--- config.mk ---
export PLATFORM = ihp-sg13g2
export DESIGN_NAME = bcd_sub_serial_flat
export DESIGN_NICKNAME = d
export VERILOG_FILES = /design/src/rtl/bcd_pkg.sv /design/src/rtl/bcd_sub_serial_if.sv /design/src/rtl/bcd_digit_sub.sv /design/src/rtl/bcd_sub_serial.sv /design/src/flat_wrapper.sv
export SDC_FILE = /design/constraint.sdc
export NUM_CORES = 1
export LEC_CHECK = 0
export CORE_MARGIN = 18
export CORE_UTILIZATION = 47
export DETAILED_ROUTE_END_ITERATION = 12
export DONT_BUFFER_PORTS = 1
export PLACE_DENSITY = 0.71
export SYNTH_ARGS = -nofsm -noshare
export SYNTH_HDL_FRONTEND = slang
export SYNTH_SLANG_ARGS = --single-unit
--- constraint.sdc ---
create_clock -name clk -period 1.8 [get_ports clk]
set_input_delay 0.27 -clock clk [delete_from_list [all_inputs] [get_ports clk]]
set_output_delay 0.27 -clock clk [all_outputs]
set_load 0.005 [all_outputs]
--- src/rtl/bcd_pkg.sv ---
// Shared types and helpers for the digit-serial BCD subtractor.
// Holds the FSM state enum, the BCD digit type and the single-digit subtract-with-borrow function.
package bcd_pkg;

    localparam logic [3:0] BCD_MAX = 4'd9;

    typedef logic [3:0] bcd_digit_t;

    typedef enum logic [2:0] {
        ST_IDLE  = 3'd0,
        ST_CHECK = 3'd1,
        ST_SUB   = 3'd2,
        ST_FIX   = 3'd3,
        ST_DONE  = 3'd4
    } state_t;

    typedef struct packed {
        bcd_digit_t digit;
        logic       borrow;
    } digit_res_t;

    // Bit 4 of the 5-bit difference is the sign; a negative digit wraps by adding ten.
    function automatic digit_res_t bcd_sub_digit(input bcd_digit_t x, input bcd_digit_t y,
                                                 input logic bin);
        logic [4:0] t;
        digit_res_t r;
        t = {1'b0, x} - {1'b0, y} - {4'b0000, bin};
        if (t[4]) begin
            r.digit  = t[3:0] + 4'd10;
            r.borrow = 1'b1;
        end else begin
            r.digit  = t[3:0];
            r.borrow = 1'b0;
        end
        return r;
    endfunction

    function automatic logic digit_invalid(input bcd_digit_t d);
        return (d > BCD_MAX);
    endfunction

endpackage

--- src/rtl/bcd_sub_serial_if.sv ---
// Handshake and operand/result bundle of the digit-serial BCD subtractor.
interface bcd_sub_serial_if #(parameter int DIGITS = 4);

    logic                  start;
    logic [4*DIGITS-1:0]   a;
    logic [4*DIGITS-1:0]   b;
    logic                  busy;
    logic                  done;
    logic [4*DIGITS-1:0]   diff;
    logic                  borrow_out;
    logic                  neg;
    logic                  err;

    modport master (output start, a, b,
                    input  busy, done, diff, borrow_out, neg, err);

    modport slave  (input  start, a, b,
                    output busy, done, diff, borrow_out, neg, err);

endinterface

--- src/rtl/bcd_digit_sub.sv ---
// Combinational single BCD digit subtractor: d = x - y - bin, with borrow out.
module bcd_digit_sub
    import bcd_pkg::*;
(
    input  bcd_digit_t x,
    input  bcd_digit_t y,
    input  logic       bin,
    output bcd_digit_t d,
    output logic       bout
);

    digit_res_t res_s;

    assign res_s = bcd_sub_digit(x, y, bin);
    assign d     = res_s.digit;
    assign bout  = res_s.borrow;

endmodule

--- src/rtl/bcd_sub_serial.sv ---
// Digit-serial packed-BCD subtractor (A - B, LSD first) with start/busy/done handshake.
// Define BCD_SUB_SIGN_MAG_EN for sign-magnitude results (extra FIX pass); otherwise ten's complement.
module bcd_sub_serial
    import bcd_pkg::*;
#(
    parameter int DIGITS = 4
) (
    input  logic              clk,
    input  logic              rst,
    bcd_sub_serial_if.slave   bus
);

    localparam logic [2:0] LAST_K = 3'(DIGITS - 1);

    state_t              state_r;
    state_t              state_s;
    logic [4*DIGITS-1:0] a_r;
    logic [4*DIGITS-1:0] b_r;
    logic [4*DIGITS-1:0] diff_r;
    logic [2:0]          k_r;
    logic                borrow_r;
    logic                busy_r;
    logic                done_r;
    logic                borrow_out_r;
    logic                neg_r;
    logic                err_r;

    logic                bad_s;
    logic [4:0]          sel_s;
    bcd_digit_t          x_s;
    bcd_digit_t          y_s;
    bcd_digit_t          dig_s;
    logic                bout_s;

    // Flags any latched operand digit outside 0..9.
    always_comb begin
        bad_s = 1'b0;
        for (int i = 0; i < DIGITS; i++) begin
            bad_s = bad_s | digit_invalid(a_r[4*i +: 4]) | digit_invalid(b_r[4*i +: 4]);
        end
    end

    // The FIX pass negates the stored result in place: 0 - diff_k - borrow.
    always_comb begin
        sel_s = {k_r, 2'b00};
        if (state_r == ST_FIX) begin
            x_s = 4'd0;
            y_s = diff_r[sel_s +: 4];
        end else begin
            x_s = a_r[sel_s +: 4];
            y_s = b_r[sel_s +: 4];
        end
    end

    bcd_digit_sub u_digit_sub (
        .x    (x_s),
        .y    (y_s),
        .bin  (borrow_r),
        .d    (dig_s),
        .bout (bout_s)
    );

    // State register.
    always_ff @(posedge clk or posedge rst) begin
        if (rst) begin
            state_r <= ST_IDLE;
        end else begin
            state_r <= state_s;
        end
    end

    // Next-state logic.
    always_comb begin
        state_s = state_r;
        case (state_r)
            ST_IDLE: begin
                if (bus.start) state_s = ST_CHECK;
                else           state_s = ST_IDLE;
            end
            ST_CHECK: begin
                if (bad_s) state_s = ST_DONE;
                else       state_s = ST_SUB;
            end
            ST_SUB: begin
                if (k_r == LAST_K) begin
`ifdef BCD_SUB_SIGN_MAG_EN
                    if (bout_s) state_s = ST_FIX;
                    else        state_s = ST_DONE;
`else
                    state_s = ST_DONE;
`endif
                end else begin
                    state_s = ST_SUB;
                end
            end
            ST_FIX: begin
                if (k_r == LAST_K) state_s = ST_DONE;
                else               state_s = ST_FIX;
            end
            ST_DONE: state_s = ST_IDLE;
            default: state_s = ST_IDLE;
        endcase
    end

    // Operand latch, serial datapath and registered outputs; done/busy change on the edge entering DONE.
    always_ff @(posedge clk or posedge rst) begin
        if (rst) begin
            a_r          <= '0;
            b_r          <= '0;
            diff_r       <= '0;
            k_r          <= 3'd0;
            borrow_r     <= 1'b0;
            busy_r       <= 1'b0;
            done_r       <= 1'b0;
            borrow_out_r <= 1'b0;
            neg_r        <= 1'b0;
            err_r        <= 1'b0;
        end else begin
            done_r <= 1'b0;
            case (state_r)
                ST_IDLE: begin
                    if (bus.start) begin
                        a_r          <= bus.a;
                        b_r          <= bus.b;
                        diff_r       <= '0;
                        k_r          <= 3'd0;
                        borrow_r     <= 1'b0;
                        busy_r       <= 1'b1;
                        borrow_out_r <= 1'b0;
                        neg_r        <= 1'b0;
                        err_r        <= 1'b0;
                    end
                end
                ST_CHECK: begin
                    if (bad_s) begin
                        err_r        <= 1'b1;
                        diff_r       <= '0;
                        borrow_out_r <= 1'b0;
                        busy_r       <= 1'b0;
                        done_r       <= 1'b1;
                    end
                end
                ST_SUB: begin
                    diff_r[sel_s +: 4] <= dig_s;
                    borrow_r           <= bout_s;
                    k_r                <= k_r + 3'd1;
                    if (k_r == LAST_K) begin
                        k_r          <= 3'd0;
                        borrow_r     <= 1'b0;
                        borrow_out_r <= bout_s;
`ifdef BCD_SUB_SIGN_MAG_EN
                        if (bout_s) begin
                            neg_r <= 1'b1;
                        end else begin
                            busy_r <= 1'b0;
                            done_r <= 1'b1;
                        end
`else
                        busy_r <= 1'b0;
                        done_r <= 1'b1;
`endif
                    end
                end
                ST_FIX: begin
                    diff_r[sel_s +: 4] <= dig_s;
                    borrow_r           <= bout_s;
                    k_r                <= k_r + 3'd1;
                    if (k_r == LAST_K) begin
                        k_r    <= 3'd0;
                        busy_r <= 1'b0;
                        done_r <= 1'b1;
                    end
                end
                ST_DONE: begin
                    busy_r <= 1'b0;
                end
                default: begin
                    busy_r <= 1'b0;
                end
            endcase
        end
    end

    assign bus.busy       = busy_r;
    assign bus.done       = done_r;
    assign bus.diff       = diff_r;
    assign bus.borrow_out = borrow_out_r;
    assign bus.neg        = neg_r;
    assign bus.err        = err_r;

endmodule
--- src/flat_wrapper.sv ---
// flat-port wrapper written by rule: the top's interface ports become plain ports
module bcd_sub_serial_flat import bcd_pkg::*;
#(
    parameter int DIGITS = 4
)
  (clk, rst, bus_start, bus_a, bus_b, bus_busy, bus_done, bus_diff, bus_borrow_out, bus_neg, bus_err);
  bcd_sub_serial_if #(.DIGITS(DIGITS)) bus_i ();
  input  logic clk;
  input  logic rst;
  input wire logic [$bits(bus_i.start)-1:0] bus_start;
  input wire logic [$bits(bus_i.a)-1:0] bus_a;
  input wire logic [$bits(bus_i.b)-1:0] bus_b;
  output wire logic [$bits(bus_i.busy)-1:0] bus_busy;
  output wire logic [$bits(bus_i.done)-1:0] bus_done;
  output wire logic [$bits(bus_i.diff)-1:0] bus_diff;
  output wire logic [$bits(bus_i.borrow_out)-1:0] bus_borrow_out;
  output wire logic [$bits(bus_i.neg)-1:0] bus_neg;
  output wire logic [$bits(bus_i.err)-1:0] bus_err;
  assign bus_i.start = bus_start;
  assign bus_i.a = bus_a;
  assign bus_i.b = bus_b;
  assign bus_busy = bus_i.busy;
  assign bus_done = bus_i.done;
  assign bus_diff = bus_i.diff;
  assign bus_borrow_out = bus_i.borrow_out;
  assign bus_neg = bus_i.neg;
  assign bus_err = bus_i.err;
  bcd_sub_serial #(.DIGITS(DIGITS)) u_core (.clk(clk), .rst(rst), .bus(bus_i));
endmodule
* Yosys cells after proc, flatten, opt, wreduce, memory -nomap -nowiden
Index checks and enable logic that the tools add are counted.
** Word-level totals
- Register bits :: 59
- Output and inout port bits :: 21
- Logic and storage cells :: 86
** Cells by class
- Add/subtract/negate cells :: 5
- Magnitude comparators :: 8
- Equal/unequal tests :: 8
- Shift-type cells :: 5
- Multiplexer cells :: 29
- Bitwise gates (word level) :: 7
- Reduce and logical (&&, ||, !) cells :: 14
** Operator list (number)
- $pmux W16 S3 :: 1
- $shiftx A16 B6 Y4 :: 3
- $gt A4 B4 Y1 const B :: 8
- $mux W16 :: 2
- $bwmux W16 :: 1
- $shift A4 B7 Y16 const A :: 1
- $shiftx A4 B7 Y16 :: 1
- $mux W3 :: 5
- $pmux W3 S4 :: 1
- $mux W1 :: 10
- $eq A3 B2 Y1 const B :: 3
- $pmux W1 S3 :: 3
- $reduce_and A3 Y1 :: 3
- $reduce_bool A3 Y1 :: 3
- $mux W4 :: 2
- $neg A5 Y7 :: 1
- $or A1 B1 Y1 :: 7
- $ne A2 B1 Y1 const B :: 3
- $pmux W3 S2 :: 1
- $reduce_and A2 Y1 :: 3
- $mux W5 :: 1
- $sub A4 B4 Y5 :: 1
- $sub A5 B1 Y5 :: 1
- $add A4 B4 Y4 const B :: 1
- 8 further kinds :: 10

* Longest topological paths before layout
Gate-level depths: netlist of run 1.
- Word-level depth :: 10
- Mapped depth :: 11
- Depth with buffers taken out :: 8

* Hierarchy
Synthesis of run 1 repeated with hierarchy kept, for this count alone.
** Unflattened totals
- Cell total of the unflattened synthesis :: 309
- Area, all modules :: 5918.5 µm²
** By module, submodules not included
- bcd_sub_serial :: times used 1, cells an instance 262, area an instance 5405.0 µm²
- bcd_digit_sub :: times used 1, cells an instance 47, area an instance 513.5 µm²

* Worst setup path before layout of run 1
Ideal clock, no wire load.
- Path kind :: flip-flop to flip-flop
- From :: register u_core.k_r[0]
- To :: register u_core.diff_r[13] (netlist: u_core.bus.diff[13])
- Setup time :: 0.127 ns
- Data arrival time :: 1.445 ns
- Required time :: 1.673 ns
- Setup slack :: 0.228 ns
- Stages on the path, launching flop included :: 11
- Cells stage by stage :: dfrbpq_1 -> buf_8 -> buf_16 -> mux4_1 -> o21ai_1 -> a22oi_1 -> a221oi_1 -> nor2_1 -> o21ai_1 -> xnor2_1 -> o21ai_1
** Between the ends
- Longest elaborated chain between the ends :: 9
- Elaborated cells between the ends (all ways) :: 14
** Ends and longest elaborated chain
- start, declared :: line bcd_sub_serial.sv:20 : logic [2:0] k_r;
- start signal, assigned :: line bcd_sub_serial.sv:146 : k_r <= k_r + 3'd1;
- start signal, assigned :: line bcd_sub_serial.sv:167 : k_r <= k_r + 3'd1;
- $shiftx A16 B6 Y4, on equally long branches :: line bcd_sub_serial.sv:50, bcd_sub_serial.sv:48, bcd_sub_serial.sv:51
- $mux W4 :: line bcd_sub_serial.sv:46 : if (state_r == ST_FIX) begin
- $sub A4 B4 Y5 :: line bcd_pkg.sv:27 : t = {1'b0, x} - {1'b0, y} - {4'b0000, bin};
- $sub A5 B1 Y5 :: line bcd_pkg.sv:27
- $add A4 B4 Y4 :: line bcd_pkg.sv:29 : r.digit = t[3:0] + 4'd10;
- $mux W5 :: line bcd_pkg.sv:28 : if (t[4]) begin
- $shiftx A4 B7 Y16 :: line bcd_sub_serial.sv:144, bcd_sub_serial.sv:165
- $bwmux W16 * :: line bcd_sub_serial.sv:144, bcd_sub_serial.sv:165
- $pmux W16 S3 * :: line bcd_sub_serial.sv:120 : case (state_r)
- end signal, assigned by index :: line bcd_sub_serial.sv:144 : diff_r[sel_s +: 4] <= dig_s;
- end signal, assigned by index :: line bcd_sub_serial.sv:165 : diff_r[sel_s +: 4] <= dig_s;
- end, declared :: line bcd_sub_serial.sv:19 : logic [4*DIGITS-1:0] diff_r;
Mark *: on every way between the ends. The rest lies on a longest branch, timed or not.
A chain may end at the register's enable or synchronous reset.

* Worst setup path in the final report of run 1
- From :: register u_core.k_r[0]
- To :: register u_core.diff_r[11] (netlist: u_core.bus.diff[11])
Same word-level chain as after synthesis.

==> key figures, run 1 <==
Status
  – Outcome: finished, violations left
  – Failing checks: fanout limit

Synth
  – Post-synthesis sequential area ratio: approximately 47%
  – Most frequent cell after synthesis: dfrbpq_1
  – Syn nets: ~350
  – Yosys warnings: 1
  – Synth area leaders: dfrbpq_1 47%, mux2_1 11%, mux4_1 9.5%
  – Flops & latches, synth: slightly below 60
  – Area leader, netlist: dfrbpq_1
  – Top cell type's share of synthesized area: ~47%
  – Yosys cell types: 31
  – Synthesized instance count: around 320
  – Syn Area/Cell: roughly 19 µm²
  – Synth cell count leaders: 58 x dfrbpq_1, 54 x o21ai_1, 35 x mux2_1
  – Top_reg_cell synth: dfrbpq_1
  – Mapped cell area: just over 6000 µm²

Place
  – DP Worst Slack: -34.2 ps
  – Half-perimeter wire length after placement: a little over 9 mm
  – PortBufs: 0
  – GPL Wtd Cong: slightly below 0.5

STA
  – Slew Limit Fails: 0
  – Min Hold Slack: 66.5 ps
  – Setup Skew: between 5 and 6 ps
  – # setup viols final: 0
  – Fin crit share: 96.1%
  – Tightest Pin Transition: roughly 250 ps
  – Setup TNS: 0 ps
  – Max-fanout violation count: 1
  – Final hold violations: 0
  – Max Fclk: 578 MHz
  – Relative slew slack: 89.9%
  – Final Worst Setup Slack: roughly 70 ps
  – Tmin final: about 1700 ps

Power
  – Pleak: approximately 400 nW
  – Pwr dens: 994 nW/µm²
  – Maximum VDD drop: 0.00914 V

Clocking
  – Worst-path clk slew: about 30 ps
  – Skew-Pair Late Insertion Delay: 330 ps
  – Max Root-Sink Buffers: 2
  – TritonCTS buffer count: 17
  – CTS Sinks: just under 60
  – CTS tree: done
  – Root Driver: buf_4
  – H-tree lvl count: 4
  – Hold Buf Count CTS: 0

Floorplanning
  – Die Y: ~150 µm
  – Tap cells: 0
  – Initial cell density of the core: between 40% and 50%
  – Placement row count: 29
  – Core ar.: about 12000 µm²
  – I/O pin cnt: 56
  – Chip Width: between 100 and 150 µm
  – Die Area: 22300 µm²

Worst setup path
  – Reg-to-Reg Start: u_core.k_r[0]
  – R2R Path End: u_core.bus.diff[11]
  – Worst setup SP type: flop
  – Critical Path Start: u_core.k_r[0]
  – Crit path max fanout: 7
  – CP Class: flop to flop
  – Critical path buffer and inverter count: 1
  – Slowest CP cell: mux4_1
  – Worst path top cell family by delay: compound AO/OA/AOI/OAI gates
  – CP endpoint kind: flop
  – R2R Setup Slk: around 70 ps
  – Worst r2r path cells: 9
  – CP max stage delay: roughly 240 ps
  – CP arrival: ~1900 ps
  – CP cell instances: buf_8 -> mux4_1 -> o21ai_1 -> a22oi_1 -> a221oi_1 -> or4_1 -> o21ai_1 -> o21ai_1 -> o21ai_1
  – Worst EP required: roughly 2000 ps
  – Most numerous cell on the critical path: o21ai_1

Hold path
  – Hold crit path type: input pin to flop
  – Hold path depth: 2
  – Hold Path End: u_core.bus.busy
  – Worst Hold Launch: bus_start

Cells and area
  – Ant diodes: 0
  – Share of post-route cells with drive strength above 1: around 9.1%
  – Finished Core Util: a little over half
  – Total Nets Final: around 400
  – Area Growth Syn to Fin: 10.8%

GRT
  – Global-route wire length before repair: approximately 18 mm
  – Grt ovf: 0
  – Initial antenna violation count: 0
  – Largest net degree at the start of global routing: 17
  – All-Layer GR Usage: 7.34%
  – Vias in the first global route: ~2700

Job
  – Max cap viols: 0

Routing
  – Drt drc: 0
  – Detailed Route Iter0 Violations: around 160
  – Detail Route Antenna Nets: 0
  – Routed vias: 2538
  – Drt total wl: about 12 mm
  – First-pass iteration count of the detailed router: 4
  – Vias per cell: between 6 and 7
  – Drt wl/cell: about 31 µm
## cells in the final DEF (no fill, tap or decap)
cell type and count:
a21o_1 5, a21oi_1 7, a21oi_2 1, a221oi_1 3, a22oi_1 4, and2_1 7, and3_1 2, and4_1 1
buf_1 38, buf_2 8, buf_4 1, buf_8 18, dfrbpq_1 57, dfrbpq_2 1, inv_1 17, mux2_1 34
mux2_2 1, mux4_1 15, nand2_1 22, nand2_2 2, nand2b_1 11, nand2b_2 1, nand3_1 12, nand3b_1 1
nand4_1 4, nor2_1 11, nor2b_1 13, nor2b_2 1, nor3_1 5, o21ai_1 54, or2_1 4, or3_1 2
or4_1 1, tielo 1, xnor2_1 10
## metal layers
metal   track usage (%)  wire [µm]
Metal2             18.6       6260
Metal3             11.6       5040
Metal4                0        235
Metal5                0          0
## kinds of logic (layout without fill, tap and decap cells)
| kind of cell | after synthesis | count (layout) | share of synthesized area [%] |
|---|---|---|---|
| other | 1 | 1 | 0.120 |
| XOR/XNOR | 10 | 10 | 2.40 |
| buffers and inverters | 26 | 82 | 4.08 |
| AO/OA/AOI/OAI | 74 | 74 | 11.9 |
| multiplexers | 50 | 50 | 20.0 |
| flip-flops | 58 | 58 | 47.0 |
| AND/OR/NAND/NOR | 100 | 100 | 14.6 |
## sequential cells by signal, summed over array words and instances, names as in the netlist
name / count
u_core.a_r: 16
u_core.b_r: 16
u_core.bus.diff: 16
u_core.k_r: 3
u_core.state_r: 2
u_core.borrow_r: 1
u_core.bus.borrow_out: 1
u_core.bus.busy: 1
u_core.bus.done: 1
u_core.bus.err: 1
## worst max-delay path by stage
stage,end,slack [ps],depth (start not counted)
after floorplan,u_core.bus.diff[13],230,10
after global placement,u_core.bus.diff[10],20,9
after detailed placement,u_core.bus.diff[10],-30,9
after CTS,u_core.bus.diff[10],30,10
after global routing,u_core.bus.diff[2],-10,11
final,u_core.bus.diff[11],70,9
## report_power, final
group / total (mW) / switching, mW / internal [mW]
sequential: 2.74 / 0.334 / 2.41
combinational: 2.87 / 1.39 / 1.48
clock: 1.05 / 0.370 / 0.677
total: 6.66 / 2.09 / 4.57
## per-stage QoR
step	area, µm²	cells	total power, mW
6_report	6700	375	6.66
5_1_grt	6700	375	7.05
4_1_cts	6610	368	6.52
3_5_place_dp	6180	345	5.45
3_3_place_gp	6180	345	5.39
2_1_floorplan	6050	319	4.83
## final cells by class
| class | count | area [µm²] |
|---|---|---|
| Sequential cell | 58 | 2840 |
| Timing Repair Buffer | 48 | 396 |
| Clock buffer | 17 | 392 |
| Tie cell | 1 | 7.26 |
| Inverter | 11 | 59.9 |
| Multi-Input combinational cell | 234 | 2970 |
| Fill cell | 644 | 5670 |
| Clock inverter | 6 | 32.7 |
## timing repair
action | CTS | global route
pin swaps | 0 | 8
setup buffers | 0 | 7
gates resized for setup | 2 | 11
gates cloned | 0 | 0
setup endpoints to repair | 11 | 12
endpoints found under the hold margin | 0 | 0
Note: power is estimated with default switching activity, not from simulation.
==> inputs of run 2 (changes only) <==
- clock period: 1.8 -> 1.6 ns (I/O delays scaled with it)
==> run 2 against run 1 <==
  * The flow finishes with violations (fanout limit, setup timing)
  * First-iteration DRC count is 50% higher
  * Via count is 8.3% higher
  * Design area grew 4.4%
  * Routed wire length grew 5.7%
  * Register-to-register slack lost 170 ps
  * Non-clock buffer count is 23 higher
  * Sequential share of layout area down 1.8 points
  * Worst setup slack got worse by 170 ps
  * Utilization increased by 2.4 points
  * Flip-flop and latch count is the same
  * Largest cell class unchanged
==> key figures, run 2 (synthesis gave the netlist of run 1 again) <==
Routing
  – Drt drc: 0
  – Vias per cell: slightly below 7
  – Drt wl/cell: 30.6 µm
  – Drt total wl: roughly 12 mm
  – Detailed Route Iter0 Violations: between 200 and 250
  – Routed vias: about 2700
  – Detail Route Antenna Nets: 0
  – First-pass iteration count of the detailed router: 4

Clocking
  – Skew-Pair Late Insertion Delay: approximately 330 ps
  – Root Driver: buf_4
  – CTS tree: done
  – Max Root-Sink Buffers: 2
  – H-tree lvl count: 4
  – Worst-path clk slew: around 30 ps
  – TritonCTS buffer count: 17
  – CTS Sinks: 58

Worst setup path
  – Reg-to-Reg Start: u_core.k_r[0]
  – CP endpoint kind: flop
  – CP cell instances: buf_8 -> mux4_1 -> o21ai_1 -> a22oi_1 -> a221oi_1 -> nor2_1 -> o21ai_1 -> xnor2_1 -> buf_2 -> o21ai_1
  – Worst setup SP type: flop
  – Worst Setup EP: u_core.bus.diff[1]
  – Worst r2r path cells: 10
  – Crit path max fanout: 4
  – CP Class: flop to flop
  – Most numerous cell on the critical path: o21ai_1
  – Critical Path Start: u_core.k_r[0]
  – CP max stage delay: 220 ps
  – CP arrival: approximately 1900 ps
  – R2R Setup Slk: -100 ps
  – Worst EP required: between 1500 and 2000 ps
  – R2R Path End: u_core.bus.diff[1]
  – Slowest CP cell: mux4_1

STA
  – RSZ-0062 raised after global routing: true
  – Fin crit share: 106%
  – Max Fclk: roughly 590 MHz
  – Final Worst Setup Slack: -102 ps
  – Relative slew slack: roughly 88%
  – Final hold violations: 0
  – Tmin final: 1700 ps
  – Max-fanout violation count: 1
  – Setup Skew: between 4 and 5 ps
  – # setup viols final: 14
  – Slew Limit Fails: 0
  – Tightest Pin Transition: 313 ps
  – Min Hold Slack: ~36 ps

Status
  – Failing checks: fanout limit, setup timing
  – Outcome: finished, violations left

Cells and area
  – Post-Layout Cell Count: 398
  – Total Nets Final: approximately 430
  – Area Growth Syn to Fin: 15.7%
  – Register area: ~2800 µm²
  – Fin area: 6990 µm²
  – Multi-input logic area: about 3000 µm²
  – Fillers: roughly 640
  – Most frequent cells in the layout: 57 x dfrbpq_1, 54 x o21ai_1, 51 x buf_1
  – Finished Core Util: 56.6%
  – Commonest non-fill, non-tap cell in the layout: dfrbpq_1
  – Ant diodes: 0
  – Share of post-route cells with drive strength above 1: 10.1%

Place
  – DP Worst Slack: -178 ps
  – Half-perimeter wire length after placement: roughly 9.5 mm
  – PortBufs: 0
  – Area after DPL: ~6300 µm²
  – Placed cells: around 360
  – GPL Wtd Cong: roughly 0.49

Floorplanning
  – Placement row count: 29
  – Tap cells: 0
  – Initial cell density of the core: roughly 49%
  – Die Y: roughly 150 µm
  – Core ar.: between 10000 and 15000 µm²
  – Chip Width: about 150 µm
  – Die Area: 22300 µm²
  – I/O pin cnt: 56

Power
  – Maximum VDD drop: between 0.015 and 0.02 V
  – Combinational share of power: between 40% and 50%
  – Internal power: between 5 and 6 mW
  – Power share of the clock group: about 15%
  – Sequential share of power: between 30% and 40%
  – Pwr dens: 1110 nW/µm²
  – NetSw: about 2.5 mW
  – Pleak: a little under 400 nW
  – Sw Share: roughly a third

GRT
  – Vias in the first global route: 2736
  – Grt ovf: 0
  – Global-route wire length before repair: ~19 mm
  – Largest net degree at the start of global routing: 17
  – Initial antenna violation count: 0
  – All-Layer GR Usage: under 10%

Hold path
  – Hold crit path type: input pin to flop
  – Hold path depth: 1

Job
  – Max cap viols: 0
-- run 2: cell types whose count changed in the layout (fill, tap and decap cells not counted), sizes merged --
cell | before | now
buf | 65 | 83
dlygate4sd3 | 0 | 5
-- run 2: critical path: cells and delay by family, from the launching register on --
kind	cells	cell delay (ps)
compound gates	5	750
flops	1	210
buf+inv	2	190
xor+xnor	1	120
mux	1	220
simple gates	1	70
-- run 2: layout make-up --
| type | count | share of cell area, % |
|---|---|---|
| Clock buffer | 17 | 5.60 |
| Tie cell | 1 | 0.104 |
| Inverter | 11 | 0.856 |
| Multi-Input combinational cell | 234 | 42.5 |
| Clock inverter | 6 | 0.467 |
| Sequential cell | 58 | 40.6 |
| Timing Repair Buffer | 71 | 9.81 |
-- run 2: layer usage --
| layer | GRT usage, % | up-vias | wire length, µm |
|---|---|---|---|
| Metal4 | 0.0207 | 0 | 420 |
| Metal2 | 19.9 | 1293 | 6540 |
| Metal1 | - | 1371 | - |
| Metal5 | 0 | - | 0 |
| Metal3 | 12.1 | 84 | 5230 |
-- run 2: power groups by stage --
stage	sequential (mW)	combinational [mW]	clock, mW
2_1_floorplan	2.95	2.49	0
3_3_place_gp	3.11	3.05	0
3_5_place_dp	3.11	3.11	0
4_1_cts	3.10	3.28	1.21
5_1_grt	3.16	3.78	1.28
6_report	3.10	3.49	1.19
-- run 2: worst min-delay path by stage --
stage / start / end
floorplan: u_core.bus.busy / u_core.bus.busy
global placement: u_core.bus.busy / u_core.bus.busy
detailed placement: u_core.bus.busy / u_core.bus.busy
CTS: bus_a[2] / u_core.a_r[2]
global route: bus_b[6] / u_core.b_r[6]
finish: bus_a[4] / u_core.a_r[4]
-- run 2: through the flow --
stage | total power, mW | setup TNS (ps)
after floorplan | 5.44 | 0
after global placement | 6.17 | -1240
after detailed placement | 6.23 | -1580
after CTS | 7.59 | -205
after global routing | 8.22 | -2130
final | 7.78 | -950
-- run 2: repair_timing --
action / CTS / global route
endpoints found under the setup margin: 14 / 14
hold endpoints to repair: 0 / 5
hold buffers: 0 / 5
resized for setup: 9 / 7
setup buffers: 8 / 5
pin swaps: 16 / 16
